This design was run with a modified .lib file in place of the original IHP SG13G2 PDK's. Gate delays, capacitances and power were changed (see the excerpt below), so these are not the results of the original IHP SG13G2. The PDK's .lef, .gds and wire RC files are unchanged.

[src/rtl/reg_write_arbiter_pkg.sv]
// Shared constants and types for the round-robin register-write arbiter.
package reg_write_arbiter_pkg;

    localparam int unsigned NREQ_DEF  = 4;
    localparam int unsigned WIDTH_DEF = 8;
    localparam int unsigned IDX_W     = $clog2(NREQ_DEF);

    typedef logic [IDX_W-1:0] grant_idx_t;

endpackage

[src/rtl/reg_write_arbiter_pick.sv]
// Rotating-priority picker: first valid requester at or after ptr, wrapping mod NREQ.
module rr_priority_pick #(
    parameter int unsigned NREQ  = 4,
    parameter int unsigned IDX_W = 2
) (
    input  logic [NREQ-1:0]  req_val,
    input  logic [IDX_W-1:0] ptr,
    output logic [NREQ-1:0]  grant,
    output logic [IDX_W-1:0] win,
    output logic             any_valid
);

    always_comb begin
        logic [IDX_W-1:0] idx;
        grant     = '0;
        win       = '0;
        any_valid = 1'b0;
        idx       = '0;
        // NREQ is a power of two, so IDX_W-bit overflow is the modulo wrap
        for (int unsigned k = 0; k < NREQ; k++) begin
            idx = IDX_W'(ptr + IDX_W'(k));
            if (!any_valid && req_val[idx]) begin
                any_valid = 1'b1;
                win       = idx;
            end
        end
        grant[win] = any_valid;
    end

endmodule

[src/rtl/reg_write_arbiter.sv]
// Round-robin arbiter driving write-enable / data / sync-clear of a shared enable-reset register.
module reg_write_arbiter
    import reg_write_arbiter_pkg::*;
#(
    parameter int unsigned NREQ  = NREQ_DEF,
    parameter int unsigned WIDTH = WIDTH_DEF
) (
    input  logic                     clk,
    input  logic                     rst,
    input  logic [NREQ-1:0]          req_val,
    input  logic [NREQ*WIDTH-1:0]    req_data,
    output logic [NREQ-1:0]          req_rdy,
    input  logic                     clr,
    input  logic                     hold,
    output logic                     wr_en,
    output logic [WIDTH-1:0]         wr_data,
    output logic                     wr_clr,
    output logic [$clog2(NREQ)-1:0]  grant_id
);

    localparam int unsigned PW = $clog2(NREQ);

    logic [PW-1:0]    ptr_q, ptr_d;
    logic [NREQ-1:0]  pick_grant;
    logic [PW-1:0]    pick_win;
    logic             pick_any;
    logic             accept;
    logic [WIDTH-1:0] sel_data;
    logic             wr_en_d, wr_clr_d;
    logic [WIDTH-1:0] wr_data_d;
    logic [PW-1:0]    grant_id_d;

    rr_priority_pick #(
        .NREQ  (NREQ),
        .IDX_W (PW)
    ) u_pick (
        .req_val   (req_val),
        .ptr       (ptr_q),
        .grant     (pick_grant),
        .win       (pick_win),
        .any_valid (pick_any)
    );

    // Clear outranks stall; both suppress grants, as does reset
    assign req_rdy = (rst && !clr && !hold) ? pick_grant : '0;
    assign accept  = pick_any && |(req_val & req_rdy);

    always_comb begin
        sel_data = '0;
        for (int unsigned i = 0; i < NREQ; i++) begin
            if (pick_win == PW'(i)) begin
                sel_data = req_data[i*WIDTH +: WIDTH];
            end
        end
    end

    always_comb begin
        ptr_d      = ptr_q;
        wr_en_d    = 1'b0;
        wr_clr_d   = 1'b0;
        wr_data_d  = wr_data;
        grant_id_d = grant_id;
        if (clr) begin
            wr_clr_d = 1'b1;
        end else if (accept) begin
            wr_en_d    = 1'b1;
            wr_data_d  = sel_data;
            grant_id_d = pick_win;
            ptr_d      = PW'(pick_win + PW'(1));
        end
    end

    always_ff @(posedge clk or negedge rst) begin
        if (!rst) begin
            ptr_q    <= '0;
            wr_en    <= 1'b0;
            wr_clr   <= 1'b0;
            wr_data  <= '0;
            grant_id <= '0;
        end else begin
            ptr_q    <= ptr_d;
            wr_en    <= wr_en_d;
            wr_clr   <= wr_clr_d;
            wr_data  <= wr_data_d;
            grant_id <= grant_id_d;
        end
    end

endmodule

[config.mk]
export PLATFORM = ihp-sg13g2
export DESIGN_NAME = reg_write_arbiter
export DESIGN_NICKNAME = d
export VERILOG_FILES = /design/src/rtl/reg_write_arbiter_pkg.sv /design/src/rtl/reg_write_arbiter_pick.sv /design/src/rtl/reg_write_arbiter.sv
export SDC_FILE = /design/constraint.sdc
export NUM_CORES = 1
export LEC_CHECK = 0
export BUFFER_PORTS_ARGS = -buffer_cell sg13g2_buf_4
export CAP_MARGIN = 25
export CORE_UTILIZATION = 40
export DETAILED_ROUTE_END_ITERATION = 7
export GPL_TIMING_DRIVEN = 0
export LIB_FILES = /design/modified/sg13g2_stdcell_typ_1p20V_25C.lib
export PLACE_DENSITY = 0.71
export SLEW_MARGIN = 5
export SYNTH_ARGS = -nofsm -noshare
export SYNTH_HDL_FRONTEND = slang
export SYNTH_SLANG_ARGS = --single-unit
[constraint.sdc]
create_clock -name clk -period 3.3 [get_ports clk]
set_input_delay 0.66 -clock clk [delete_from_list [all_inputs] [get_ports clk]]
set_output_delay 0.66 -clock clk [all_outputs]
set_load 0.05 [all_outputs]
[ihp-sg13g2_excerpts/config.mk]
# Excerpt of ihp-sg13g2/config.mk
# A value set with ?= is a default, which the design's own settings replace.
export DONT_USE_CELLS += \
sg13g2_lgcp_1 \
sg13g2_sighold \
sg13g2_slgcp_1 \
sg13g2_dfrbp_2
export CORE_MARGIN ?= 17.5
export PLACE_DENSITY ?= 0.65
export MIN_ROUTING_LAYER    ?= Metal2
export MAX_ROUTING_LAYER    ?= Metal5
[ihp-sg13g2_excerpts/tech.lef]
# Excerpt of ihp-sg13g2/lef/sg13g2_tech.lef
LAYER Metal2
  TYPE ROUTING ;
  DIRECTION VERTICAL ;
  PITCH 0.48 ;
  WIDTH 0.20 ;
END Metal2
LAYER Metal3
  TYPE ROUTING ;
  DIRECTION HORIZONTAL ;
  PITCH 0.42 ;
  WIDTH 0.20 ;
END Metal3
LAYER Metal4
  TYPE ROUTING ;
  DIRECTION VERTICAL ;
  PITCH 0.48 ;
  WIDTH 0.20 ;
END Metal4
LAYER Metal5
  TYPE ROUTING ;
  DIRECTION HORIZONTAL ;
  PITCH 0.42 ;
  WIDTH 0.20 ;
END Metal5
# Excerpt of ihp-sg13g2/lef/sg13g2_stdcell.lef
SITE CoreSite
  CLASS CORE ;
  SIZE 0.48 BY 3.78 ;
END CoreSite
[ihp-sg13g2_excerpts/setRC.tcl]
# Excerpt of ihp-sg13g2/setRC.tcl
# kohm/um and pF/um, for estimates until the routed wires are extracted.
set_layer_rc -layer Metal2 -resistance 2.53519E-03 -capacitance 1.69121E-04
set_layer_rc -layer Metal3 -resistance 1.54329E-03 -capacitance 1.82832E-04
set_layer_rc -layer Metal4 -resistance 6.31424E-04 -capacitance 1.66454E-04
set_layer_rc -layer Metal5 -resistance 6.84051E-04 -capacitance 8.57431E-05
set_wire_rc -signal -resistance 2.07259E-03 -capacitance 1.73072E-04
set_wire_rc -clock -resistance 2.48603E-03 -capacitance 1.44812E-04
[ihp-sg13g2_excerpts/modified/cells.lib]
/* modified .lib (not the original values) */
/* Excerpt of the modified library that the flow read. Cells: for some kinds of gate, the type with
   the most total area after synthesis of run 1. It also covers part of the worst setup path after
   synthesis of run 1. Some of that path's arcs have their delay table, with only the index points
   near the path's slews and loads. The other tables are samples, cut to their first index points.
   Everything else is left out. */
/* /design/modified/sg13g2_stdcell_typ_1p20V_25C.lib (modified) */
library (sg13g2_stdcell_typ_1p20V_25C) {
  delay_model : table_lookup;
  capacitive_load_unit (1,pf);
  leakage_power_unit : "1pW";
  time_unit : "1ns";
  voltage_unit : "1V";
  nom_voltage : 1.2;
  power_lut_template (POWER_7x7ds1) {
    variable_1 : input_transition_time;
    variable_2 : total_output_net_capacitance;
  }
  lu_table_template (TIMING_DELAY_7x7ds1) {
    variable_1 : input_net_transition;
    variable_2 : total_output_net_capacitance;
  }
  power_lut_template (passive_POWER_7x1ds1) {
    variable_1 : input_transition_time;
  }
  cell (sg13g2_a221oi_1) {
    area : 14.5152;
    cell_leakage_power : 329.919;
    pin (Y) {
      direction : "output";
      function : "!((A1*A2)+(B1*B2)+C1)";
      timing () {
        related_pin : "A1";
        timing_sense : negative_unate;
        timing_type : combinational;
        cell_rise (TIMING_DELAY_7x7ds1) {
          index_1 ("0.0186, 0.0966");
          index_2 ("0.001, 0.0234, 0.039");
          values ( \
            "0.175136, 0.504054, 0.72967", \
            "0.221625, 0.553992, 0.780169" \
          );
        }
      }
      internal_power () {
        related_pin : "C1";
        rise_power (POWER_7x7ds1) {
          index_1 ("0.0186, 0.0966");
          index_2 ("0.001, 0.0234, 0.039");
          values ( \
            "0.00390789, 0.00423555, 0.00423664", \
            "0.00375765, 0.00398495, 0.00402121" \
          );
        }
      }
    }
    pin (A1) {
      direction : "input";
      capacitance : 0.00338187;
    }
    pin (A2) {
      direction : "input";
      capacitance : 0.00342282;
    }
    pin (B1) {
      direction : "input";
      capacitance : 0.00333396;
    }
    pin (B2) {
      direction : "input";
      capacitance : 0.00344347;
    }
    pin (C1) {
      direction : "input";
      capacitance : 0.00325573;
    }
  }
  cell (sg13g2_and2_1) {
    area : 9.072;
    cell_leakage_power : 286.229;
    pin (X) {
      direction : "output";
      function : "(A*B)";
      timing () {
        related_pin : "B";
        timing_sense : positive_unate;
        timing_type : combinational;
        cell_rise (TIMING_DELAY_7x7ds1) {
          index_1 ("0.174, 0.3294, 0.6408");
          index_2 ("0.0234, 0.039, 0.0648");
          values ( \
            "0.350579, 0.429681, 0.559596", \
            "0.410179, 0.48914, 0.618978", \
            "0.499535, 0.577651, 0.707343" \
          );
        }
      }
    }
    pin (A) {
      direction : "input";
      capacitance : 0.00205947;
    }
    pin (B) {
      direction : "input";
      capacitance : 0.00205426;
    }
  }
  cell (sg13g2_buf_4) {
    area : 14.5152;
    cell_leakage_power : 479.043;
    pin (X) {
      direction : "output";
      function : "A";
      timing () {
        related_pin : "A";
        timing_sense : positive_unate;
        timing_type : combinational;
        cell_rise (TIMING_DELAY_7x7ds1) {
          index_1 ("0.0186, 0.0966, 0.174");
          index_2 ("0.001, 0.0936, 0.156");
          values ( \
            "0.11338, 0.234355, 0.30479", \
            "0.180099, 0.302966, 0.373035", \
            "0.22731, 0.354134, 0.423933" \
          );
        }
      }
    }
    pin (A) {
      direction : "input";
      capacitance : 0.00440556;
    }
  }
  cell (sg13g2_dfrbpq_1) {
    area : 48.9888;
    cell_leakage_power : 1133.35;
    pin (Q) {
      direction : "output";
      function : "IQ";
      timing () {
        related_pin : "CLK";
        timing_sense : non_unate;
        timing_type : rising_edge;
        cell_rise (TIMING_DELAY_7x7ds1) {
          index_1 ("0.0186, 0.0966");
          index_2 ("0.001, 0.0234, 0.039");
          values ( \
            "0.15006, 0.212694, 0.254277", \
            "0.186128, 0.249314, 0.291009" \
          );
        }
      }
    }
    pin (CLK) {
      direction : "input";
      capacitance : 0.00249271;
      internal_power () {
        rise_power (passive_POWER_7x1ds1) {
          index_1 ("0.0186, 0.0966, 0.174");
          values ( \
            "0.00596527, 0.00575667, 0.00577093" \
          );
        }
      }
    }
    pin (D) {
      direction : "input";
      capacitance : 0.00127766;
    }
    pin (RESET_B) {
      direction : "input";
      capacitance : 0.00457799;
    }
    ff (IQ,IQN) {
      clear : "RESET_B'";
      clocked_on : "CLK";
      next_state : "D";
    }
  }
  cell (sg13g2_inv_1) {
    area : 5.4432;
    cell_leakage_power : 169.479;
    pin (Y) {
      direction : "output";
      function : "!(A)";
      timing () {
        related_pin : "A";
        timing_sense : negative_unate;
        timing_type : combinational;
        cell_rise (TIMING_DELAY_7x7ds1) {
          index_1 ("0.0186, 0.0966, 0.174");
          index_2 ("0.001, 0.0234, 0.039");
          values ( \
            "0.0265285, 0.109517, 0.165297", \
            "0.0513851, 0.164319, 0.222321", \
            "0.0638025, 0.207729, 0.272496" \
          );
        }
      }
    }
    pin (A) {
      direction : "input";
      capacitance : 0.00295347;
    }
  }
  cell (sg13g2_mux2_1) {
    area : 18.144;
    cell_leakage_power : 450.8;
    pin (X) {
      direction : "output";
      function : "(!S*A0)+(S*A1)";
      timing () {
        related_pin : "A0";
        timing_sense : positive_unate;
        timing_type : combinational;
        cell_rise (TIMING_DELAY_7x7ds1) {
          index_1 ("0.0186, 0.0966, 0.174");
          index_2 ("0.001, 0.0234");
          values ( \
            "0.0956479, 0.181146", \
            "0.138643, 0.224544", \
            "0.167901, 0.254883" \
          );
        }
      }
    }
    pin (A0) {
      direction : "input";
      capacitance : 0.00236347;
    }
    pin (A1) {
      direction : "input";
      capacitance : 0.00245192;
    }
    pin (S) {
      direction : "input";
      capacitance : 0.00429276;
    }
  }
  cell (sg13g2_nand2b_1) {
    area : 9.072;
    cell_leakage_power : 302.252;
    pin (Y) {
      direction : "output";
      function : "!(!A_N*B)";
    }
    pin (A_N) {
      direction : "input";
      capacitance : 0.00215249;
    }
    pin (B) {
      direction : "input";
      capacitance : 0.00290436;
    }
  }
  cell (sg13g2_nand4_1) {
    area : 10.8864;
    pin (Y) {
      direction : "output";
      function : "!(A*B*C*D)";
      timing () {
        related_pin : "D";
        timing_sense : negative_unate;
        timing_type : combinational;
        cell_fall (TIMING_DELAY_7x7ds1) {
          index_1 ("0.0966, 0.174");
          index_2 ("0.001, 0.0234");
          values ( \
            "0.166455, 0.443677", \
            "0.193545, 0.479557" \
          );
        }
      }
    }
    pin (A) {
      direction : "input";
      capacitance : 0.00275619;
    }
    pin (B) {
      direction : "input";
      capacitance : 0.00288993;
    }
    pin (C) {
      direction : "input";
      capacitance : 0.00290791;
    }
    pin (D) {
      direction : "input";
      capacitance : 0.00287937;
    }
  }
  cell (sg13g2_nor2b_1) {
    area : 9.072;
    pin (Y) {
      direction : "output";
      function : "!(A+!B_N)";
      timing () {
        related_pin : "A";
        timing_sense : negative_unate;
        timing_type : combinational;
        cell_fall (TIMING_DELAY_7x7ds1) {
          index_1 ("0.0186, 0.0966");
          index_2 ("0.001, 0.0234, 0.039");
          values ( \
            "0.0214276, 0.0722383, 0.106047", \
            "0.0422176, 0.117392, 0.154137" \
          );
        }
      }
    }
    pin (A) {
      direction : "input";
      capacitance : 0.00324506;
    }
    pin (B_N) {
      direction : "input";
      capacitance : 0.00251518;
    }
  }
  cell (sg13g2_nor3_1) {
    area : 9.072;
    cell_leakage_power : 257.678;
    pin (Y) {
      direction : "output";
      function : "!(A+B+C)";
    }
    pin (A) {
      direction : "input";
      capacitance : 0.00334219;
    }
    pin (B) {
      direction : "input";
      capacitance : 0.00335471;
    }
    pin (C) {
      direction : "input";
      capacitance : 0.00321762;
    }
  }
  cell (sg13g2_nor4_2) {
    area : 21.7728;
    pin (Y) {
      direction : "output";
      function : "!(A+B+C+D)";
      timing () {
        related_pin : "D";
        timing_sense : negative_unate;
        timing_type : combinational;
        cell_rise (TIMING_DELAY_7x7ds1) {
          index_1 ("0.3294, 0.6408");
          index_2 ("0.001, 0.0468, 0.078");
          values ( \
            "0.126821, 0.441382, 0.624", \
            "0.162779, 0.542224, 0.738261" \
          );
        }
      }
    }
    pin (A) {
      direction : "input";
      capacitance : 0.00639236;
    }
    pin (B) {
      direction : "input";
      capacitance : 0.00634605;
    }
    pin (C) {
      direction : "input";
      capacitance : 0.00629599;
    }
    pin (D) {
      direction : "input";
      capacitance : 0.00614271;
    }
  }
  cell (sg13g2_o21ai_1) {
    area : 9.072;
    cell_leakage_power : 254.546;
    pin (Y) {
      direction : "output";
      function : "!((A1+A2)*B1)";
      timing () {
        related_pin : "A2";
        timing_sense : negative_unate;
        timing_type : combinational;
        cell_rise (TIMING_DELAY_7x7ds1) {
          index_1 ("0.0186, 0.0966");
          index_2 ("0.001, 0.0234");
          values ( \
            "0.0924044, 0.341855", \
            "0.138878, 0.398147" \
          );
        }
      }
      internal_power () {
        related_pin : "B1";
        rise_power (POWER_7x7ds1) {
          index_1 ("0.0186, 0.0966");
          index_2 ("0.001, 0.0234");
          values ( \
            "0.00163983, 0.00213711", \
            "0.00149133, 0.00190857" \
          );
        }
      }
    }
    pin (A1) {
      direction : "input";
      capacitance : 0.00306811;
    }
    pin (A2) {
      direction : "input";
      capacitance : 0.00303995;
    }
    pin (B1) {
      direction : "input";
      capacitance : 0.00292076;
    }
  }
  cell (sg13g2_or2_2) {
    area : 10.8864;
    cell_leakage_power : 289.165;
    pin (X) {
      direction : "output";
      function : "(A+B)";
      timing () {
        related_pin : "A";
        timing_sense : positive_unate;
        timing_type : combinational;
        cell_rise (TIMING_DELAY_7x7ds1) {
          index_1 ("0.0186, 0.0966");
          index_2 ("0.001, 0.0468, 0.078");
          values ( \
            "0.0945399, 0.196226, 0.258214", \
            "0.153533, 0.25631, 0.318275" \
          );
        }
      }
    }
    pin (A) {
      direction : "input";
      capacitance : 0.00275082;
    }
    pin (B) {
      direction : "input";
      capacitance : 0.00255767;
    }
  }
  cell (sg13g2_xnor2_1) {
    area : 14.5152;
    cell_leakage_power : 354.476;
    pin (Y) {
      direction : "output";
      function : "!(A^B)";
      timing () {
        related_pin : "A";
        timing_sense : non_unate;
        timing_type : combinational;
        cell_rise (TIMING_DELAY_7x7ds1) {
          index_1 ("0.0186, 0.0966");
          index_2 ("0.001, 0.0234, 0.039");
          values ( \
            "0.0995449, 0.341139, 0.505715", \
            "0.149946, 0.400007, 0.565249" \
          );
        }
      }
    }
    pin (A) {
      direction : "input";
      capacitance : 0.00483474;
    }
    pin (B) {
      direction : "input";
      capacitance : 0.00437595;
    }
  }
}
# results with the modified .lib
# Cells and area after synthesis of run 1, for the excerpt's cell types
# lib_cell n area_um2
set synth_cell_usage {}
lappend synth_cell_usage {dfrbpq_1 14 685.8}
lappend synth_cell_usage {o21ai_1 19 172.4}
lappend synth_cell_usage {a221oi_1 8 116.1}
lappend synth_cell_usage {inv_1 19 103.4}
lappend synth_cell_usage {nor3_1 10 90.7}
lappend synth_cell_usage {and2_1 4 36.3}
lappend synth_cell_usage {nand2b_1 4 36.3}
lappend synth_cell_usage {buf_4 2 29.0}
lappend synth_cell_usage {nor2b_1 3 27.2}
lappend synth_cell_usage {nor4_2 1 21.8}
lappend synth_cell_usage {or2_2 2 21.8}
lappend synth_cell_usage {mux2_1 1 18.1}
lappend synth_cell_usage {xnor2_1 1 14.5}
lappend synth_cell_usage {nand4_1 1 10.9}
lappend synth_cell_usage {{other types (10)} 30 275.8}
lappend synth_cell_usage {{all cells} 119 1660.2}

# Slew, load and delay along the worst setup path after synthesis of run 1
# No wires, ideal clock.
dict set report synth_launch {
  kind {input port to output port}
  port_arrival_ns 0.6600
}
# lib_cell arc edges input_slew_ns fanout output_load_pF arc_delay_ns out_arrival_ns
set synth_path_arcs {}
lappend synth_path_arcs {nor2b_1 A->Y rise->fall 0.0000 2 0.0056 0.0257 0.6857}
lappend synth_path_arcs {o21ai_1 A2->Y fall->rise 0.0315 1 0.0030 0.1224 0.8082}
lappend synth_path_arcs {nand4_1 D->Y rise->fall 0.1079 5 0.0182 0.3848 1.1930}
lappend synth_path_arcs {nor4_2 D->Y fall->rise 0.3546 10 0.0324 0.3491 1.5421}
lappend synth_path_arcs {and2_1 B->X rise->rise 0.3502 1 0.0500 0.5504 2.0925}
dict set report synth_capture {
  arrival_ns 2.0925
  t_required_ns 2.6400
  slack_ns 0.5475
}

# results with the modified .lib
==> reports/qor.csv, run 1 <==
metric;value;unit
hold_end;grant_id[0];
synth_area_leader_cell;dfrbpq_1;
yosys_warnings;1;
drc;0;
clock_sinks;14;
die_w;99.43;um
status;completed;
worstHoldStart;grant_id[0];
setup_ws;109.4;ps
cts.path.max_buffers;2;
num_rows;16;
grt_overflow_total;0;
initialDrtViolationCount;107;
reg2reg_from;ptr_q[1];
rr_endpoint;wr_data[7];
ys_ff_latch;14;
relSlewSlack;86.10;%
slew_viol_final;0;
metal3_usage;11.90;%
criticalPathCategory;in2out;
whs_path_depth;2;
clkTransAtPathRegs;130;ps
wl_per_cell;25.38;um
maxCapViolations;0;
floorplan.initialDensity;43.00;%
worstSkewPairLatency;290;ps
fin_cells;188;
syn-num-nets;159;
cp-end-kind;primary output;
p_seq_share;36.6;%
internal_power;263.5;uW
p_comb_share;54.3;%
yosysTopAreaCellShare;41.31;%
wl;4771;um
dr_total_vias;1057;
syn_area_per_cell;13.95;um^2
nWellTaps;0;
n_antenna_cell;0;
cts_made_buffers;3;
max-vdd-ir-drop;1.551;mV
min_period_over_period;96.69;%
ys_seq_area_share;41.31;%
final_cell_mix;buf_4 (58), inv_1 (19), o21ai_1 (19), dfrbpq_1 (14);
grt_max_degree;9;
synth_top_cells_by_area;dfrbpq_1 (41%), o21ai_1 (10%), a221oi_1 (7.0%), inv_1 (6.2%), nor3_1 (5.5%);
p_switching;226.0;uW
tightest_slew;348.4;ps
die_h;99.43;um
rrSetupSlack;1140;ps
clock_skew;12.31;ps
dr.pass1.iters;4;
area_delta_synth_final;55.96;%
io_buffers;55;
final_common_cell;buf_4;
die-area;9885;um^2
setup_viol;0;
p_clk_share;9.2;%
antenna_found_initial;0;
layout-drive-gt1-share;39.89;%
finalSetupTns;0;ps
grtUsagemetal2;16.72;%
fmax;0.3134;GHz
final_nets;230;
synth_area;1660;um^2
vias_per_cell;5.622;
startpoint_type;input pin;
yosysUniqueCellTypes;24;
synthFlopType;dfrbpq_1;
hold_viol;0;
post-route-util;67.06;%
cts_max_level;1;
hold_path.class;reg2reg;
power;489.7;uW
grt_util_all_layers;7.019;%
period_minus_slack;3191;ps
power_density;189.1;nW/um^2
grt_util_metal4;0;%
grt_pass1_vias;1122;
cts_tree;done;
dp_hpwl;3957;um
dp.cells;183;
gp_congestion;0.5505;
root_buffer;buf_2;
switching_share;46.16;%
drv_fanout;0;
r2r_cells;8;
worst_ep_arrival_time;2530;ps
required;2640;ps
leakagePower;214.4;nW
dp_slack;-263.0;ps
critPathMaxFanout;8;
ant_nets;0;
busiest_layer;Metal2;
grt_pass1_wl;7430;um
io-pin-count;56;
core_area;3861;um^2
synth_cells;119;
[critical path, stage by stage]
cell	delay [ps]
buf_4	100
nor2b_1	90
nand3_1	140
nand4_1	130
buf_2	200
buf_1	170
and2_1	180
buf_4	160
buf_2	210
and2_1	240
buf_4	230
[state kept, by name, summed over array words and instances, names as in the netlist]
name and flops:
grant_id 2, wr_en 1, wr_clr 1, ptr_q 2, wr_data 8
[logic make-up (layout without fill, tap and decap cells)]
group,count (synthesis),in the layout,synth area share [%]
AND/OR/NAND/NOR,39,39,21.75
multiplexers,1,1,1.093
buffers and inverters,27,96,11.80
XOR/XNOR,1,1,0.8743
flip-flops,14,14,41.31
AO/OA/AOI/OAI,37,37,23.17
[metal layers]
layer / share of wire (%) / wire, um
Metal2: 47 / 2237
Metal3: 50 / 2382
Metal5: 0 / 0
Metal4: 3.1 / 150
[synth_stat cells (2+ instances only)]
master	instances
o21ai_1	19
buf_4	2
a21oi_1	9
a221oi_1	8
dfrbpq_1	14
buf_2	2
nor2_1	10
nor3_1	10
and2_1	4
nand2b_1	4
inv_1	19
nor2b_1	3
or2_2	2
buf_1	2
nand3b_1	2
[cell type report]
cell class | count | area (um^2)
fillers | 201 | 1272
plain buffers | 7 | 85.28
multi-input cells | 78 | 787.5
repair buffers | 66 | 892.7
inverters | 20 | 110.7
clock buffers | 3 | 27.22
flip-flops and latches | 14 | 685.8
[through the flow]
step                hold slack (ps)  area (um^2)
global route                  390.9         2589
global placement              330.1         2459
floorplan                     348.3         1660
detailed placement            339.2         2524
CTS                           369.4         2555
finish                        365.6         2589
[worst max-delay path by stage]
stage                            end  slack, ps  cells past startpoint       start
after floorplan           req_rdy[2]        550                      5  req_val[3]
final                     req_rdy[0]        110                     11  req_val[3]
after global routing      req_rdy[2]        -60                      9  req_val[3]
after global placement    req_rdy[2]         70                      7  req_val[3]
after CTS                 req_rdy[0]          2                     10         rst
after detailed placement  req_rdy[0]       -260                     10         rst
[power by group through the flow]
stage          Clock, mW  Sequential (mW)  Combinational (mW)
4_1_cts           0.0449            0.180               0.262
5_1_grt           0.0502            0.184               0.289
3_3_place_gp           0            0.180               0.253
2_1_floorplan          0            0.246              0.0993
3_5_place_dp           0            0.183               0.260
6_report          0.0450            0.179               0.266
[repair_timing]
item / in CTS / in global routing
resized for setup: 2 / 5
setup buffers: 0 / 2
hold buffers: 0 / 0
endpoints found under the setup margin: 1 / 4
pin swaps: 0 / 2
Power figures use the tool's default switching activity.
==> run 2: changes to the inputs <==
clock period = 3.1 ns   (was 3.3 ns; I/O delays follow)
# results with the modified .lib
==> reports/qor.csv, run 2 (synthesized netlist as in run 1, its figures left out) <==
metric;value;unit;change
relSlewSlack;86.61;%;+0.50 points
crit_chain;buf_4 -> mux2_1 -> o21ai_1 -> buf_4 -> or2_2 -> buf_4 -> buf_2 -> and2_1 -> buf_8;;
critPathMaxFanout;8;;unchanged
final_cell_mix;buf_4 (60), inv_1 (19), o21ai_1 (19), dfrbpq_1 (14), buf_1 (11);;
path_buf_inv;5;;-1
die_h;99.43;um;unchanged
clock_sinks;14;;unchanged
root_buffer;buf_2;;
slowest_delay;280;ps;+40 ps
power_density;198.2;nW/um^2;+4.8%
tightest_slew;335.8;ps;-12.59 ps
worst_ep_arrival_time;2370;ps;-160 ps
startpoint_type;input pin;;
fmax;0.3348;GHz;
slew_viol_final;0;;unchanged
status;completed;;
gp_congestion;0.5505;;unchanged
worst_path_max_delay_cell;buf_4;;
area_delta_synth_final;59.02;%;
io_buffers;55;;unchanged
cts.path.max_buffers;2;;unchanged
max-vdd-ir-drop;1.650;mV;+6.3%
wl_per_cell;25.09;um;-1.1%
setup_viol;0;;unchanged
io-pin-count;56;;unchanged
cts_made_buffers;3;;unchanged
final_nets;234;;+1.7%
cts_tree;done;;
initialDrtViolationCount;103;;-3.7%
die_w;99.43;um;unchanged
vias_per_cell;5.563;;-1.1%
leakagePower;208.7;nW;-2.7%
rsz0062_at_grt;yes;;
drc;0;;unchanged
wl;4818;um;+0.99%
floorplan.initialDensity;43.00;%;unchanged
path_delay_family;buffers and inverters;;
hold_ws;365.9;ps;+0.3210 ps
grt_pass1_vias;1134;;+1.1%
num_rows;16;;unchanged
final_common_cell;buf_4;;
nWellTaps;0;;unchanged
fin_cells;192;;+2.1%
finalSetupTns;0;ps;unchanged
cpMostUsedCell;buf_4;;
worstSkewPairLatency;290;ps;about the same
min_period_over_period;96.35;%;
layout-drive-gt1-share;39.06;%;-0.83 points
ant_nets;0;;unchanged
top_register;wr_data;;
grt_max_degree;9;;unchanged
clock_skew;12.52;ps;+0.2096 ps
route.metal4.wl;162;um;+8.0%
post-route-util;68.37;%;+1.3 points
cp-end-kind;primary output;;
top_layer;Metal4;;
dp_hpwl;3957;um;unchanged
required;2480;ps;-160 ps
die-area;9885;um^2;unchanged
hold_viol;0;;unchanged
setup_ws;113.2;ps;+3.842 ps
rrSetupSlack;940;ps;-200 ps
criticalPathCategory;in2out;;
dr_total_vias;1068;;+1.0%
period_minus_slack;2987;ps;
wl_metal3;2358;um;-1.0%
grt_pass1_wl;7502;um;+0.97%
core_area;3861;um^2;unchanged
cts_max_level;1;;unchanged
maxCapViolations;0;;unchanged
grt_util_all_layers;7.085;%;+0.066 points
drv_fanout;0;;unchanged
metal2_length;2297;um;+2.7%
grt_overflow_total;0;;unchanged
n_antenna_cell;0;;unchanged
clkTransAtPathRegs;130;ps;about the same
dp_slack;-383.0;ps;-120.0 ps
largest_reg_flops;8;;unchanged
dp.cells;183;;unchanged
antenna_found_initial;0;;unchanged
dr.pass1.iters;4;;unchanged
top_regs;wr_data x8, grant_id x2, ptr_q x2;;
hold_path.class;reg2reg;;
==> run 2: area by class of cell <==
type	count	area [um^2]
Inverter	20	110.7
Buffer	7	90.72
Multi-Input combinational cell	78	782.0
Timing Repair Buffer	70	943.5
Fill cell	196	1221
Sequential cell	14	685.8
Clock buffer	3	27.22
==> run 2: path summary, 6_finish.rpt <==
kind / from / end / cells after the start
setup / recovery: req_val[3] / req_rdy[0] / 9
min in group asynchronous: rst / wr_clr / 2
setup reg to reg: ptr_q[1] / ptr_q[0] / 9
hold / removal: grant_id[0] / grant_id[0] / 2
hold reg to reg: grant_id[0] / grant_id[0] / 2
max in group asynchronous: rst / wr_data[3] / 2
==> run 2: worst register-to-register path, stage by stage (launching register included) <==
cell      delay [ps]
dfrbpq_1         280
mux2_1           230
o21ai_1          170
buf_4            280
or2_2            200
buf_8            150
buf_2            220
nand2b_1         210
buf_1            170
and2_1           160
==> run 2: what timing repair did <==
item | 4_1_cts | 5_1_grt
hold buffers | 0 | 0
setup endpoints to repair | 4 | 4
setup buffers | 4 | 2
pin swaps | 1 | 1
gates resized for setup | 4 | 7
==> run 2: stage by stage <==
step | power (mW) | area, um^2
final | 0.5232 | 2640
after floorplan | 0.3674 | 1660
after global placement | 0.4608 | 2459
after detailed placement | 0.4713 | 2524
after CTS | 0.5212 | 2595
after global routing | 0.5609 | 2640
==> run 2: routing by layer <==
layer	vias up	global-route usage (%)
Metal4	0	0
Metal5	-	0
Metal1	564	-
Metal2	464	16.97
Metal3	40	11.94
==> run 2: power by group <==
group | switching [mW] | internal (mW)
Sequential | 0.0252 | 0.165
Clock | 0.0350 | 0.0126
Combinational | 0.181 | 0.104
Total | 0.241 | 0.282
==> run 3: changes to the inputs <==
GPL_ROUTABILITY_DRIVEN = 1   (was not set)
RECOVER_POWER = 100   (was not set)
# results with the modified .lib
==> reports/qor.csv, run 3 (synthesized netlist as in run 1, its figures left out) <==
metric;value;unit;change
status;completed;;
die_w;99.43;um;unchanged
nWellTaps;0;;unchanged
dp_hpwl;3957;um;unchanged
num_rows;16;;unchanged
cts_max_level;1;;unchanged
grt_pass1_vias;1134;;unchanged
root_buffer;buf_2;;
dr.pass1.iters;4;;unchanged
critPathMaxFanout;8;;unchanged
metal2_length;2312;um;+0.65%
crit_chain;buf_4 -> mux2_1 -> o21ai_1 -> buf_4 -> or2_2 -> buf_4 -> buf_2 -> and2_1 -> buf_8;;
route.metal4.wl;149;um;-8.0%
fmax;0.3354;GHz;+0.17%
floorplan.initialDensity;43.00;%;unchanged
r2r_cells;9;;unchanged
leakagePower;216.9;nW;+3.9%
worstSkewPairLatency;300;ps;about the same
hold_path.class;reg2reg;;
cpMostUsedCell;buf_4;;
dr_total_vias;1085;;+1.6%
period_minus_slack;2982;ps;-5.149 ps
grt_overflow_total;0;;unchanged
rrSetupSlack;930;ps;about the same
antenna_found_initial;0;;unchanged
slowest_delay;270;ps;about the same
relSlewSlack;85.29;%;-1.3 points
final_nets;234;;unchanged
grt_max_degree;9;;unchanged
cts_tree;done;;
drv_fanout;0;;unchanged
rsz0062_at_grt;yes;;
n_antenna_cell;0;;unchanged
grt_pass1_wl;7502;um;unchanged
wl_per_cell;25.19;um;+0.37%
worst_ep_arrival_time;2360;ps;about the same
tightest_slew;368.7;ps;+32.90 ps
setup_viol;0;;unchanged
maxCapViolations;0;;unchanged
reg2reg_from;ptr_q[1];;
multi_input_area;782.0;um^2;unchanged
slew_viol_final;0;;unchanged
regArea;685.8;um^2;unchanged
power_density;196.7;nW/um^2;-0.73%
hold_buffers;0;;unchanged
whs_path_depth;2;;unchanged
design_area;2546;um^2;-3.6%
top_regs;wr_data x8, grant_id x2, ptr_q x2;;
wl;4836;um;+0.37%
layout-drive-gt1-share;32.29;%;-6.8 points
grt_util_all_layers;7.085;%;unchanged
clock_skew;14.22;ps;+1.707 ps
post-route-util;65.93;%;-2.4 points
cts.path.max_buffers;2;;unchanged
criticalPathCategory;in2out;;
required;2480;ps;about the same
worst_path_max_delay_cell;buf_4;;
final_common_cell;buf_4;;
rr_endpoint;ptr_q[0];;
area_delta_synth_final;53.33;%;
ant_nets;0;;unchanged
core_area;3861;um^2;unchanged
final_cell_mix;buf_4 (47), buf_1 (24), inv_1 (19), o21ai_1 (19), dfrbpq_1 (14);;
die_h;99.43;um;unchanged
cp-end-kind;primary output;;
io_buffers;55;;unchanged
vias_per_cell;5.651;;+1.6%
post_dp_cell_area;2524;um^2;unchanged
clkTransAtPathRegs;130;ps;about the same
max-vdd-ir-drop;1.971;mV;+19%
clock_sinks;14;;unchanged
hold_viol;0;;unchanged
initialDrtViolationCount;99;;-3.9%
io-pin-count;56;;unchanged
worstHoldStart;grant_id[0];;
gp_congestion;0.5505;;unchanged
startpoint_type;input pin;;
hold_ws;360.9;ps;-4.997 ps
hold_end;grant_id[0];;
nFillCells;209;;+6.6%
min_period_over_period;96.18;%;-0.17 points
wl_metal3;2374;um;+0.68%
drc;0;;unchanged
cts_made_buffers;3;;unchanged
largest_reg_flops;8;;unchanged
die-area;9885;um^2;unchanged
top_register;wr_data;;
## run 3: cell count changes in the layout (fill, tap and decap cells not counted)
cell	change
buf_1	+13
buf_4	-13
## run 3: timing repair
action                     in CTS  in global routing
setup buffers                   4                  2
setup endpoints to repair       4                  4
gates resized for setup         4                  7
hold endpoints to repair        0                  0
pin swaps                       1                  1
## run 3: worst max-delay path by stage
stage / endpoint / from / depth (start not counted) / slack [ps]
after global placement: req_rdy[2] / req_val[3] / 7 / -50
after detailed placement: req_rdy[0] / rst / 10 / -380
after global routing: req_rdy[2] / req_val[3] / 9 / -40
after floorplan: req_rdy[2] / req_val[3] / 5 / 430
after CTS: req_rdy[3] / req_val[3] / 10 / 10
final: req_rdy[0] / req_val[3] / 9 / 120
## run 3: report_power, final
part           internal (mW)  switching [mW]  total [mW]
Combinational         0.0852           0.180       0.265
Sequential             0.165          0.0222       0.187
Clock                 0.0126          0.0352      0.0480
Total                  0.263           0.238       0.501
## run 3: final cells by class
type | count | share of cell area, %
Clock buffer | 3 | 1.069
Timing Repair Buffer | 70 | 33.36
Sequential cell | 14 | 26.94
Inverter | 20 | 4.348
Buffer | 7 | 3.564
Multi-Input combinational cell | 78 | 30.72
## run 3: per-stage QoR
stage | power [mW] | setup WS, ps | cells | TNS (ps)
finish | 0.5008 | 118.4 | 192 | 0
global placement | 0.4608 | -54.92 | 174 | -54.92
detailed placement | 0.4713 | -383.0 | 183 | -528.9
CTS | 0.5212 | 12.74 | 190 | 0
global route | 0.5377 | -42.83 | 192 | -70.14
floorplan | 0.3674 | 427.5 | 119 | 0
## run 3: worst max-delay path: cells and delay by family
| kind | cells | cell delay [ps] |
|---|---|---|
| AOI/OAI and AO/OA | 1 | 170 |
| and+or+nand+nor | 2 | 460 |
| buffers and inverters | 5 | 970 |
| muxes | 1 | 140 |
## run 3: layer usage
| layer | vias to the layer above | part of all wire [%] | track usage [%] |
|---|---|---|---|
| Metal1 | 564 | - | - |
| Metal2 | 486 | 48 | 16.97 |
| Metal3 | 35 | 49 | 11.94 |
| Metal4 | 0 | 3.1 | 0 |
| Metal5 | - | 0 | 0 |
